### config.mk
export PLATFORM = ihp-sg13g2
export DESIGN_NAME = xillybus_rd_stream_arbiter
export DESIGN_NICKNAME = d
export VERILOG_FILES = /design/src/rtl/xvs_pkg.sv /design/src/rtl/xillybus_rd_fifo.sv /design/src/rtl/xillybus_rd_stream_arbiter.sv
export SDC_FILE = /design/constraint.sdc
export NUM_CORES = 1
export LEC_CHECK = 0
export ABC_AREA = 1
export BUFFER_PORTS_ARGS = -buffer_cell sg13g2_buf_2
export CAP_MARGIN = 20
export CORE_AREA = 25 25 315 318
export CTS_CLUSTER_DIAMETER = 40
export CTS_CLUSTER_SIZE = 6
export DETAILED_ROUTE_END_ITERATION = 16
export DIE_AREA = 0 0 340 343
export HOLD_SLACK_MARGIN = 0.1
export PLACE_DENSITY_LB_ADDON = 0.1
export SETUP_SLACK_MARGIN = 0.2
export SLEW_MARGIN = 20
export SYNTH_ARGS = -nofsm -noshare
export SYNTH_HDL_FRONTEND = slang
export SYNTH_SLANG_ARGS = --single-unit
### constraint.sdc
create_clock -name bus_clk -period 4.7 [get_ports bus_clk]
set_input_delay 0.235 -clock bus_clk [delete_from_list [all_inputs] [get_ports bus_clk]]
set_output_delay 0.235 -clock bus_clk [all_outputs]
set_load 0.1 [all_outputs]
### src/rtl/xvs_pkg.sv
// Shared definitions for the Xillybus read-stream arbiter: header layout,
// FSM state encoding and the round-robin requester search.
package xvs_pkg;

    localparam int MAX_SRC       = 8;
    localparam int ID_W          = 3;
    localparam int HDR_MAGIC_LSB = 24;
    localparam int HDR_ID_LSB    = 16;
    localparam int HDR_ID_W      = 8;
    localparam int HDR_LEN_W     = 16;

    typedef enum logic [1:0] {
        IDLE  = 2'd0,
        HDR   = 2'd1,
        DATA  = 2'd2,
        DRAIN = 2'd3
    } state_t;

    // First set bit of req at or after ptr, wrapping modulo n.
    function automatic logic [ID_W-1:0] rr_first(input logic [MAX_SRC-1:0] req,
                                                 input logic [ID_W-1:0]    ptr,
                                                 input int                 n);
        logic [ID_W-1:0] sel;
        logic            found;
        int              idx;
        sel   = '0;
        found = 1'b0;
        for (int i = 0; i < MAX_SRC; i++) begin
            idx = (int'(ptr) + i) % n;
            if (!found && (i < n) && req[idx[ID_W-1:0]]) begin
                sel   = idx[ID_W-1:0];
                found = 1'b1;
            end else begin
                sel   = sel;
            end
        end
        return sel;
    endfunction

endpackage

### src/rtl/xillybus_rd_fifo.sv
// Synchronous FIFO with flush and a registered (non-FWFT) read port.
// A pop frees the slot a same-cycle push needs, so push+pop at full keeps occupancy.
module xillybus_rd_fifo #(
    parameter int AW = 4,
    parameter int DW = 32
) (
    input  logic          clk,
    input  logic          rst,
    input  logic          flush,
    input  logic          wr_en,
    input  logic [DW-1:0] wr_data,
    input  logic          rd_en,
    output logic [DW-1:0] rd_data,
    output logic          full,
    output logic          empty
);

    localparam int DEPTH = 1 << AW;
    localparam logic [AW:0] FULL_CNT = DEPTH[AW:0];

    logic [DW-1:0] mem [DEPTH];
    logic [AW-1:0] wptr_r;
    logic [AW-1:0] rptr_r;
    logic [AW:0]   count_r;
    logic [AW:0]   count_nxt;
    logic          push;
    logic          pop;

    // Push/pop qualification and next occupancy.
    always_comb begin
        pop       = rd_en & ~empty & ~flush;
        push      = wr_en & ~flush & (~full | pop);
        count_nxt = count_r;
        if (flush) begin
            count_nxt = '0;
        end else if (push & ~pop) begin
            count_nxt = count_r + 1'b1;
        end else if (pop & ~push) begin
            count_nxt = count_r - 1'b1;
        end else begin
            count_nxt = count_r;
        end
    end

    // Pointers, flags and the registered read word.
    always_ff @(posedge clk) begin
        if (rst) begin
            wptr_r  <= '0;
            rptr_r  <= '0;
            count_r <= '0;
            full    <= 1'b0;
            empty   <= 1'b1;
            rd_data <= '0;
        end else begin
            count_r <= count_nxt;
            full    <= (count_nxt == FULL_CNT);
            empty   <= (count_nxt == '0);
            if (flush) begin
                wptr_r <= '0;
                rptr_r <= '0;
            end else begin
                if (push) begin
                    wptr_r <= wptr_r + 1'b1;
                end
                if (pop) begin
                    rptr_r  <= rptr_r + 1'b1;
                    rd_data <= mem[rptr_r];
                end
            end
        end
    end

    // Storage array; contents need no reset since occupancy gates reads.
    always_ff @(posedge clk) begin
        if (push) begin
            mem[wptr_r] <= wr_data;
        end
    end

endmodule

### src/rtl/xillybus_rd_stream_arbiter.sv
// Round-robin packet arbiter multiplexing NUM_SRC producers onto one Xillybus
// read channel, prefixing each packet with {magic, id, length}.
module xillybus_rd_stream_arbiter
    import xvs_pkg::*;
#(
    parameter int          NUM_SRC   = 4,
    parameter int          FIFO_AW   = 4,
    parameter logic [7:0]  HDR_MAGIC = 8'hA5
) (
    input  logic                   bus_clk,
    input  logic                   bus_rst,
    input  logic [NUM_SRC-1:0]     src_req,
    input  logic [16*NUM_SRC-1:0]  src_len,
    output logic [NUM_SRC-1:0]     src_grant,
    input  logic [NUM_SRC-1:0]     src_valid,
    input  logic [32*NUM_SRC-1:0]  src_data,
    output logic [NUM_SRC-1:0]     src_ready,
    input  logic                   user_r_rden,
    output logic [31:0]            user_r_data,
    output logic                   user_r_empty,
    output logic                   user_r_eof,
    input  logic                   user_r_open,
    input  logic                   eof_req,
    output logic                   busy
);

    state_t                 state_r;
    state_t                 state_nxt;
    logic [ID_W-1:0]        id_r;
    logic [ID_W-1:0]        id_nxt;
    logic [HDR_LEN_W-1:0]   cnt_r;
    logic [HDR_LEN_W-1:0]   cnt_nxt;
    logic [ID_W-1:0]        rr_ptr_r;
    logic [ID_W-1:0]        rr_nxt;
    logic                   eof_pend_r;
    logic                   open_q_r;

    logic [MAX_SRC-1:0]     req_pad;
    logic [ID_W-1:0]        sel;
    logic [HDR_LEN_W-1:0]   sel_len;
    logic [NUM_SRC-1:0]     id_onehot;
    logic                   cur_valid;
    logic [31:0]            cur_data;

    logic                   fifo_wr;
    logic [31:0]            fifo_din;
    logic                   fifo_full;
    logic                   fifo_empty;

    assign req_pad = MAX_SRC'(src_req);
    assign sel     = rr_first(req_pad, rr_ptr_r, NUM_SRC);

    // Decode the requester being considered and the producer currently owning the channel.
    always_comb begin
        sel_len   = '0;
        id_onehot = '0;
        cur_data  = '0;
        for (int i = 0; i < NUM_SRC; i++) begin
            id_onehot[i] = (ID_W'(i) == id_r);
            if (ID_W'(i) == sel) begin
                sel_len = src_len[16*i +: 16];
            end else begin
                sel_len = sel_len;
            end
            if (ID_W'(i) == id_r) begin
                cur_data = src_data[32*i +: 32];
            end else begin
                cur_data = cur_data;
            end
        end
        cur_valid = |(src_valid & id_onehot);
    end

    // Packet FSM: arbitration, header insertion, payload transfer and drain.
    always_comb begin
        state_nxt = state_r;
        id_nxt    = id_r;
        cnt_nxt   = cnt_r;
        rr_nxt    = rr_ptr_r;
        fifo_wr   = 1'b0;
        fifo_din  = '0;
        src_grant = '0;
        src_ready = '0;
        case (state_r)
            IDLE: begin
                if (user_r_open && (|src_req) && !eof_pend_r) begin
                    id_nxt    = sel;
                    cnt_nxt   = sel_len;
                    state_nxt = HDR;
                end else begin
                    state_nxt = IDLE;
                end
            end
            HDR: begin
                // Losing open before the header is out means the producer never learns of it.
                if (!user_r_open) begin
                    state_nxt = IDLE;
                end else if (!fifo_full) begin
                    fifo_wr   = 1'b1;
                    fifo_din  = {HDR_MAGIC, {(HDR_ID_W-ID_W){1'b0}}, id_r, cnt_r};
                    src_grant = id_onehot;
                    if (id_r == ID_W'(NUM_SRC-1)) begin
                        rr_nxt = '0;
                    end else begin
                        rr_nxt = id_r + 1'b1;
                    end
                    state_nxt = (cnt_r == '0) ? IDLE : DATA;
                end else begin
                    state_nxt = HDR;
                end
            end
            DATA: begin
                if (!user_r_open) begin
                    state_nxt = DRAIN;
                end else if (!fifo_full) begin
                    src_ready = id_onehot;
                    if (cur_valid) begin
                        fifo_wr   = 1'b1;
                        fifo_din  = cur_data;
                        cnt_nxt   = cnt_r - 1'b1;
                        state_nxt = (cnt_r == 16'd1) ? IDLE : DATA;
                    end else begin
                        state_nxt = DATA;
                    end
                end else begin
                    state_nxt = DATA;
                end
            end
            DRAIN: begin
                if (cnt_r == '0) begin
                    state_nxt = IDLE;
                end else begin
                    src_ready = id_onehot;
                    if (cur_valid) begin
                        cnt_nxt   = cnt_r - 1'b1;
                        state_nxt = (cnt_r == 16'd1) ? IDLE : DRAIN;
                    end else begin
                        state_nxt = DRAIN;
                    end
                end
            end
            default: begin
                state_nxt = IDLE;
            end
        endcase
    end

    // FSM state, packet context, round-robin pointer and sticky EOF request.
    always_ff @(posedge bus_clk) begin
        if (bus_rst) begin
            state_r    <= IDLE;
            id_r       <= '0;
            cnt_r      <= '0;
            rr_ptr_r   <= '0;
            eof_pend_r <= 1'b0;
            open_q_r   <= 1'b0;
        end else begin
            state_r  <= state_nxt;
            id_r     <= id_nxt;
            cnt_r    <= cnt_nxt;
            rr_ptr_r <= rr_nxt;
            open_q_r <= user_r_open;
            if (open_q_r && !user_r_open) begin
                eof_pend_r <= 1'b0;
            end else if (eof_req) begin
                eof_pend_r <= 1'b1;
            end
        end
    end

    xillybus_rd_fifo #(
        .AW (FIFO_AW),
        .DW (32)
    ) u_fifo (
        .clk     (bus_clk),
        .rst     (bus_rst),
        .flush   (~user_r_open),
        .wr_en   (fifo_wr),
        .wr_data (fifo_din),
        .rd_en   (user_r_rden),
        .rd_data (user_r_data),
        .full    (fifo_full),
        .empty   (fifo_empty)
    );

    assign user_r_empty = fifo_empty;
    assign user_r_eof   = eof_pend_r & (state_r == IDLE) & fifo_empty;
    assign busy         = (state_r != IDLE) | ~fifo_empty;

endmodule
==> results of run 1 <==
==> logic make-up (layout without fill, tap and decap cells) <==
kind of cell,count (synthesis),in the layout,synth area share
and+or+nand+nor,1427,1427,0.2162
AOI/OAI and AO/OA,978,978,0.1765
DFF,583,583,0.5366
buffers and inverters,426,989,0.06863
xor gates and xnor gates,7,7,0.001909
other,1,583,0.0001364
==> what timing repair did <==
item / in CTS / in global routing
resized for setup: 0 / 0
setup endpoints to repair: 0 / 0
endpoints found under the hold margin: 7 / 3
hold buffers: 4 / 3
==> synth_stat cells (all sizes together) <==
master	number	area share
nand2	795	0.11
o21ai	599	0.10
dfrbpq	583	0.54
buf	335	0.059
nand3	259	0.044
a21oi	236	0.043
nand2b	168	0.029
nor2	123	0.017
a22oi	106	0.022
inv	91	0.0094
nor2b	37	0.0064
a221oi	36	0.0098
nor3	21	0.0040
and2	10	0.0017
nand4	5	0.0010
xnor2	5	0.0014
nor4	4	0.00082
and3	3	0.00072
xor2	2	0.00055
a21o	1	0.00027
nand3b	1	0.00024
or4	1	0.00031
tiehi	1	0.00014
==> layout make-up <==
class | instances | area [sq um] | share of cell area
Clock buffer | 185 | 8217 | 0.1206
Clock inverter | 55 | 352.0 | 0.005165
Inverter | 91 | 502.6 | 0.007374
Multi-Input combinational cell | 2412 | 21010 | 0.3082
Sequential cell | 583 | 28560 | 0.4190
Tie cell | 583 | 4231 | 0.06208
Timing Repair Buffer | 658 | 5287 | 0.07757
==> how the worst max path moves through the flow <==
stage | from | endpoint | slack, ps | cells after the start
floorplan | u_fifo.empty$_SDFF_PP1_ | user_r_eof | 2510 | 2
global placement | user_r_open | u_fifo.mem[11][3]$_DFFE_PP_ | 2370 | 14
detailed placement | user_r_open | u_fifo.mem[11][7]$_DFFE_PP_ | 2270 | 14
CTS | id_r[0]$_SDFFE_PP0P_ | u_fifo.mem[11][7]$_DFFE_PP_ | 2250 | 15
global route | cnt_r[1]$_SDFFE_PP0P_ | src_ready[0] | 2020 | 11
finish | id_r[0]$_SDFFE_PP0P_ | u_fifo.mem[9][11]$_DFFE_PP_ | 2220 | 15
==> stage by stage <==
step / setup slack [ps] / instances
floorplan: 2509 / 4004
global placement: 2370 / 4320
detailed placement: 2274 / 4320
CTS: 2249 / 4564
global route: 2025 / 4567
finish: 2216 / 4567
==> state kept, by name (all words and copies together), names as in the netlist <==
name,flops
open_q_r,1
u_fifo.count_r,5
u_fifo.full,1
id_r,2
eof_pend_r,1
u_fifo.empty,1
u_fifo.rd_data,32
u_fifo.rptr_r,4
rr_ptr_r,2
u_fifo.mem,512
u_fifo.wptr_r,4
state_r,2
cnt_r,16
==> critical path, cell delays in order (launching register included) <==
cell	delay (ps)
dfrbpq_1	260
inv_1	90
nand2_1	70
nor2b_1	50
nor2_1	50
nand2_1	150
nand2_2	130
nand2_2	140
and3_1	140
nand2_1	180
buf_1	200
buf_1	230
buf_1	250
buf_1	230
nand2_1	100
o21ai_1	60
==> metal layers <==
layer   vias to the layer above  part of all wire  global-route usage  routed length (microns)
Metal4                       13             0.056            0.004118                     7167
Metal2                    12600              0.48              0.3338                    61080
Metal5                        -           0.00083                   0                      106
Metal1                    13650                 -                   -                        -
Metal3                     1057              0.46              0.2320                    58690
==> where the power goes <==
part	switching [mW]	total (mW)	internal [mW]
combinational	0.316	0.471	0.155
clock	2.07	7.70	5.63
sequential	0.0203	6.78	6.76
==> impl_metrics.ini, run 1 <==
[routing]
drt_iter0_drc = 1889
vias_per_cell = 5.982
first_pass_iters = 5
routed_wl_microns = 127000
ant_nets = 0
wl_per_cell_microns = 27.82
drcViolationCount = 0
vias = 27320

[clocking]
h-tree-depth = 5
cts_tree = built
clk_latency_ps = 400
cts_root_buf = buf_16
clock-sinks = 583
clock_path_buffers = 4
cts_buffers = 167
postCtsSetupRepairBufs = 0
clkSlewWorstSetupHoldPaths_ps = 20

[timing]
timing.hold.ws_ps = 164.4
tns_ps = 0
period_needed_ps = 2484
hold_viol = 0
drv_slew = 0
fin_skew_ps = 12.72
worst_pin_slew_ps = 520.4
fmax_ghz = 0.4025
min_period_over_period = 0.5286
rsz0062_at_grt = no
drv_fanout = 1
finalSetupViolCount = 0
relSlewSlack = 0.7925

[cells_and_area]
final_net_count = 4701
drive_gt1_frac = 0.1156
layout_common_cells = 760 x nand2_1, 599 x o21ai_1, 583 x dfrbpq_1, 583 x tiehi, 404 x buf_1
area_growth_pct = 28.05
num_antenna_cells = 0
fill_cells = 3242
final_util = 0.8090
design_area_sq_um = 68160
layout_commonest_cell = nand2_1

[pwr]
power.leakage_nw = 1527
power_mw = 14.96
p_per_area_nw_per_um2 = 219.5
peakVddDrop_uv = 7024

[min_path]
worstHoldPathType = input pin to flip-flop
worstHoldStart = src_len[23]
hold_depth = 5
min_to = cnt_r[7]$_SDFFE_PP0P_

[yosys]
avgSynthCellArea_sq_um = 15.55
ys_warn_count = 1
netlist_area_sq_um = 53230
synthDistinctLibCells = 34
ys_seq_elements = 583
netlist_instances = 3422
seq_area_frac_synth = 0.5366

[run]
maxCapViolations = 0

[critical_path]
critPathMaxFanout = 8
worst_setup_path_end_kind = flip-flop
crit_type = flip-flop to flip-flop
startpoint_type = flip-flop
rrSetupSlack_ps = 2220
required_ps = 4950
worstRegToRegCells = 15
arrival_ps = 2730
rr_startpoint = id_r[0]$_SDFFE_PP0P_
worst_r2r_endpoint = u_fifo.mem[9][11]$_DFFE_PP_

[outcome]
status = finished with violations
violations = fanout limit

[floorplan]
die_x_microns = 340
die-area_sq_um = 116600
io_pins = 248
core_sq_um = 84240
row_count = 77
tap_cells = 0
die_h_microns = 343
initial_utilization = 0.6318

[placed_design]
dp_hpwl_microns = 93210
finalWeightedCongestion = 0.6082
portBuffers = 247
dpl_cell_area_sq_um = 59470

[global_routing]
antenna_found_initial = 0
grt_pass1_wl_microns = 192300
grt_usage = 0.1398
grt_start_max_net_pins = 17
grt_overflow = 0
grt_pass1_vias = 26970
Note: power is estimated with default switching activity, not from simulation.
==> inputs of run 2 (changes only) <==
--- a/config.mk
+++ b/config.mk
@@ -5,14 +5,14 @@
 export SDC_FILE = /design/constraint.sdc
 export NUM_CORES = 1
 export LEC_CHECK = 0
-export ABC_AREA = 1
+export ABC_AREA = 0
 export BUFFER_PORTS_ARGS = -buffer_cell sg13g2_buf_2
 export CAP_MARGIN = 20
-export CORE_AREA = 25 25 315 318
+export CORE_AREA = 25 25 331 334
 export CTS_CLUSTER_DIAMETER = 40
 export CTS_CLUSTER_SIZE = 6
 export DETAILED_ROUTE_END_ITERATION = 16
-export DIE_AREA = 0 0 340 343
+export DIE_AREA = 0 0 356 359
 export HOLD_SLACK_MARGIN = 0.1
 export PLACE_DENSITY_LB_ADDON = 0.1
 export SETUP_SLACK_MARGIN = 0.2
==> constraint.sdc (replaced) <==
create_clock -name bus_clk -period 2.4 [get_ports bus_clk]
set_input_delay 0.12 -clock bus_clk [delete_from_list [all_inputs] [get_ports bus_clk]]
set_output_delay 0.12 -clock bus_clk [all_outputs]
set_load 0.1 [all_outputs]
==> run 2 against run 1 <==
  * The run still ends with fanout limit unresolved
  * Sequential share of layout area fell by 0.090 points
  * Synthesized cell count fell by 24%
  * Die area rose by 9.6%
  * Largest cell class unchanged
  * Area after synthesis rose by 4.5%
  * Critical endpoint is now u_fifo.mem[11][17]$_DFFE_PP_
  * Sequential power rose by 96%
  * Largest power group unchanged
  * Hold slack got worse by 36 ps
  * Core utilization fell by 7.8 points
  * Cell count fell by 18%
  * Register-to-register slack got worse by 1900 ps
  * Clock skew rose by 2.3 ps
  * Clock power rose by 100%
==> impl_metrics.ini, run 2 <==
[outcome]
status = finished with violations
violations = fanout limit

[placed_design]
finalWeightedCongestion = 0.6228
portBuffers = 247
dp_hpwl_microns = 87900
post-place-ws_ps = 329.2
dp.cells = 3500

[global_routing]
grt_usage = 0.1170
antenna_found_initial = 1
grt_pass1_vias = 23120
grt_pass1_wl_microns = 174000
grt_overflow = 0
grt_start_max_net_pins = 17

[yosys]
yosys.cell_count.top_type = dfrbpq_1
netlist_instances = 2606
ys_seq_elements = 583
synth_top_area_frac = 0.5134
synth_common_cells = 583 x dfrbpq_1, 538 x o21ai_1, 447 x nand2_1, 193 x mux4_1, 173 x nand2_2
netlist_area_sq_um = 55630
avgSynthCellArea_sq_um = 21.35
synth.area.top_cells = dfrbpq_1 51%, mux4_1 13%, o21ai_1 8.8%, nand2_1 5.8%, buf_16 4.0%
synthFlopType = dfrbpq_1
ys_warn_count = 1
synthDistinctLibCells = 40
netlist.top_cell.by_area = dfrbpq_1
seq_area_frac_synth = 0.5134

[timing]
worst_pin_slew_ps = 531.7
fin_skew_ps = 15.00
tns_ps = 0
rsz0062_at_grt = no
min_period_over_period = 0.8700
relSlewSlack = 0.7879
period_needed_ps = 2088
fin_ws_ps = 312.0
drv_fanout = 1
hold_viol = 0
drv_slew = 0
finalSetupViolCount = 0
fmax_ghz = 0.4789

[cells_and_area]
drive_gt1_frac = 0.1943
layout_common_cells = 583 x dfrbpq_1, 583 x tiehi, 538 x o21ai_1, 447 x nand2_1, 308 x buf_1
final_cells = 3757
top_regs = u_fifo.mem: 512 flops, u_fifo.rd_data: 32 flops, cnt_r: 16 flops
num_antenna_cells = 0
largest_reg_flops = 512
regMostFlops = u_fifo.mem
final_net_count = 3899
area_growth_pct = 22.77

[critical_path]
startpoint_type = flip-flop
worst_r2r_endpoint = u_fifo.mem[11][17]$_DFFE_PP_
cp-startpoint = id_r[1]$_SDFFE_PP0P_
arrival_ps = 2350
rrSetupSlack_ps = 310
worst_setup_path_end_kind = flip-flop
worstSetupEndpoint = u_fifo.mem[11][17]$_DFFE_PP_
worstRegToRegCells = 8
rr_startpoint = id_r[1]$_SDFFE_PP0P_
critPathMaxFanout = 8
required_ps = 2660
crit_type = flip-flop to flip-flop

[floorplan]
core_sq_um = 93470
initial_utilization = 0.5952
io_pins = 248
row_count = 81
die-area_sq_um = 127800
tap_cells = 0
die_x_microns = 356
die_h_microns = 359

[routing]
vias = 22640
route.metal3.wl_microns = 53370
wl_per_cell_microns = 31.02
ant_nets = 0
drcViolationCount = 0
drt_iter0_drc = 1306
metal2Wirelength_microns = 59660
first_pass_iters = 4
wl_metal4_microns = 3433
vias_per_cell = 6.027
routed_wl_microns = 116500

[pwr]
p_comb_frac = 0.035
p_int_mw = 25.16
p_sw_frac = 0.1599
power.clock.fraction = 0.519
power_frac_seq = 0.445
p_sw_mw = 4.790
peakVddDrop_uv = 20350
p_per_area_nw_per_um2 = 438.4
power.leakage_nw = 2122

[clocking]
cts_root_buf = buf_16
cts_tree = built
clock-sinks = 583
clkSlewWorstSetupHoldPaths_ps = 20
h-tree-depth = 5
cts_buffers = 170
clk_latency_ps = 400
clock_path_buffers = 4

[min_path]
worstHoldPathType = input pin to flip-flop
hold_depth = 4

[run]
maxCapViolations = 0
## run 2: cell types whose count changed after synthesis, sizes merged, moves of 20 or more
| cell | before | now |
|---|---|---|
| a21o | 1 | 21 |
| a21oi | 236 | 61 |
| a22oi | 106 | 23 |
| buf | 335 | 308 |
| inv | 91 | 24 |
| mux2 | 0 | 22 |
| mux4 | 0 | 193 |
| nand2 | 795 | 620 |
| nand2b | 168 | 26 |
| nand3 | 259 | 10 |
| nor2 | 123 | 53 |
| nor2b | 37 | 9 |
| o21ai | 599 | 538 |
## run 2: cell families (layout without fill, tap and decap cells)
| kind of cell | after synthesis | count (layout) | synth area share |
|---|---|---|---|
| buf+inv | 332 | 901 | 0.1072 |
| xor+xnor | 16 | 16 | 0.004175 |
| compound gates | 671 | 671 | 0.1143 |
| other cells | 1 | 583 | 0.0001305 |
| simple gates | 788 | 788 | 0.1214 |
| flops | 583 | 583 | 0.5134 |
| mux | 215 | 215 | 0.1394 |
## run 2: worst min path at each step
stage	start	end	slack (ps)
after floorplan	open_q_r$_SDFF_PP0_	eof_pend_r$_SDFFE_PP0P_	240
after detailed placement	open_q_r$_SDFF_PP0_	eof_pend_r$_SDFFE_PP0P_	250
after global placement	open_q_r$_SDFF_PP0_	eof_pend_r$_SDFFE_PP0P_	240
final	src_len[58]	cnt_r[10]$_SDFFE_PP0P_	130
after global routing	src_len[35]	cnt_r[3]$_SDFFE_PP0P_	120
after CTS	src_len[35]	cnt_r[3]$_SDFFE_PP0P_	100
## run 2: metrics by stage
step                area (sq um)  utilization  hold WS (ps)  power, mW
floorplan                  59860            -         238.2      14.19
global placement           59190       0.6332         244.9      14.40
detailed placement         59190       0.6332         249.7      14.42
CTS                        68270       0.7304         102.1      29.92
global route               68300       0.7307         118.4      30.52
finish                     68300       0.7307         128.8      29.95
## run 2: per-layer routing
metal | global-route usage | part of all wire
Metal2 | 0.2794 | 0.51
Metal3 | 0.1941 | 0.46
Metal4 | 0.002957 | 0.029
Metal5 | 0 | 0.00067
## run 2: cell type report
class / count / area, sq um
Multi-Input combinational cell: 1690 / 21100
Inverter: 24 / 136.1
Sequential cell: 583 / 28560
Tie cell: 583 / 4231
Clock buffer: 199 / 8548
Clock inverter: 36 / 228.6
Fill cell: 3837 / 25170
Timing Repair Buffer: 642 / 5496
## run 2: power groups by stage
| stage | clock [mW] | combinational, mW | sequential [mW] |
|---|---|---|---|
| after floorplan | 0 | 0.796 | 13.4 |
| after global placement | 0 | 0.971 | 13.4 |
| after detailed placement | 0 | 0.990 | 13.4 |
| after CTS | 15.6 | 1.03 | 13.3 |
| after global routing | 16.0 | 1.15 | 13.3 |
| final | 15.6 | 1.06 | 13.3 |
## run 2: worst max-delay path: stages (launching register included)
cell,delay [ps]
dfrbpq_1,240
buf_2,200
buf_1,230
buf_1,310
mux4_1,340
a22oi_1,100
buf_2,200
buf_1,220
o21ai_1,120
## run 2: repair_timing
action / in CTS / in global routing
hold buffers: 19 / 0
hold endpoints to repair: 24 / 0
setup buffers: 0 / 3
resized for setup: 0 / 3
setup endpoints to repair: 0 / 18
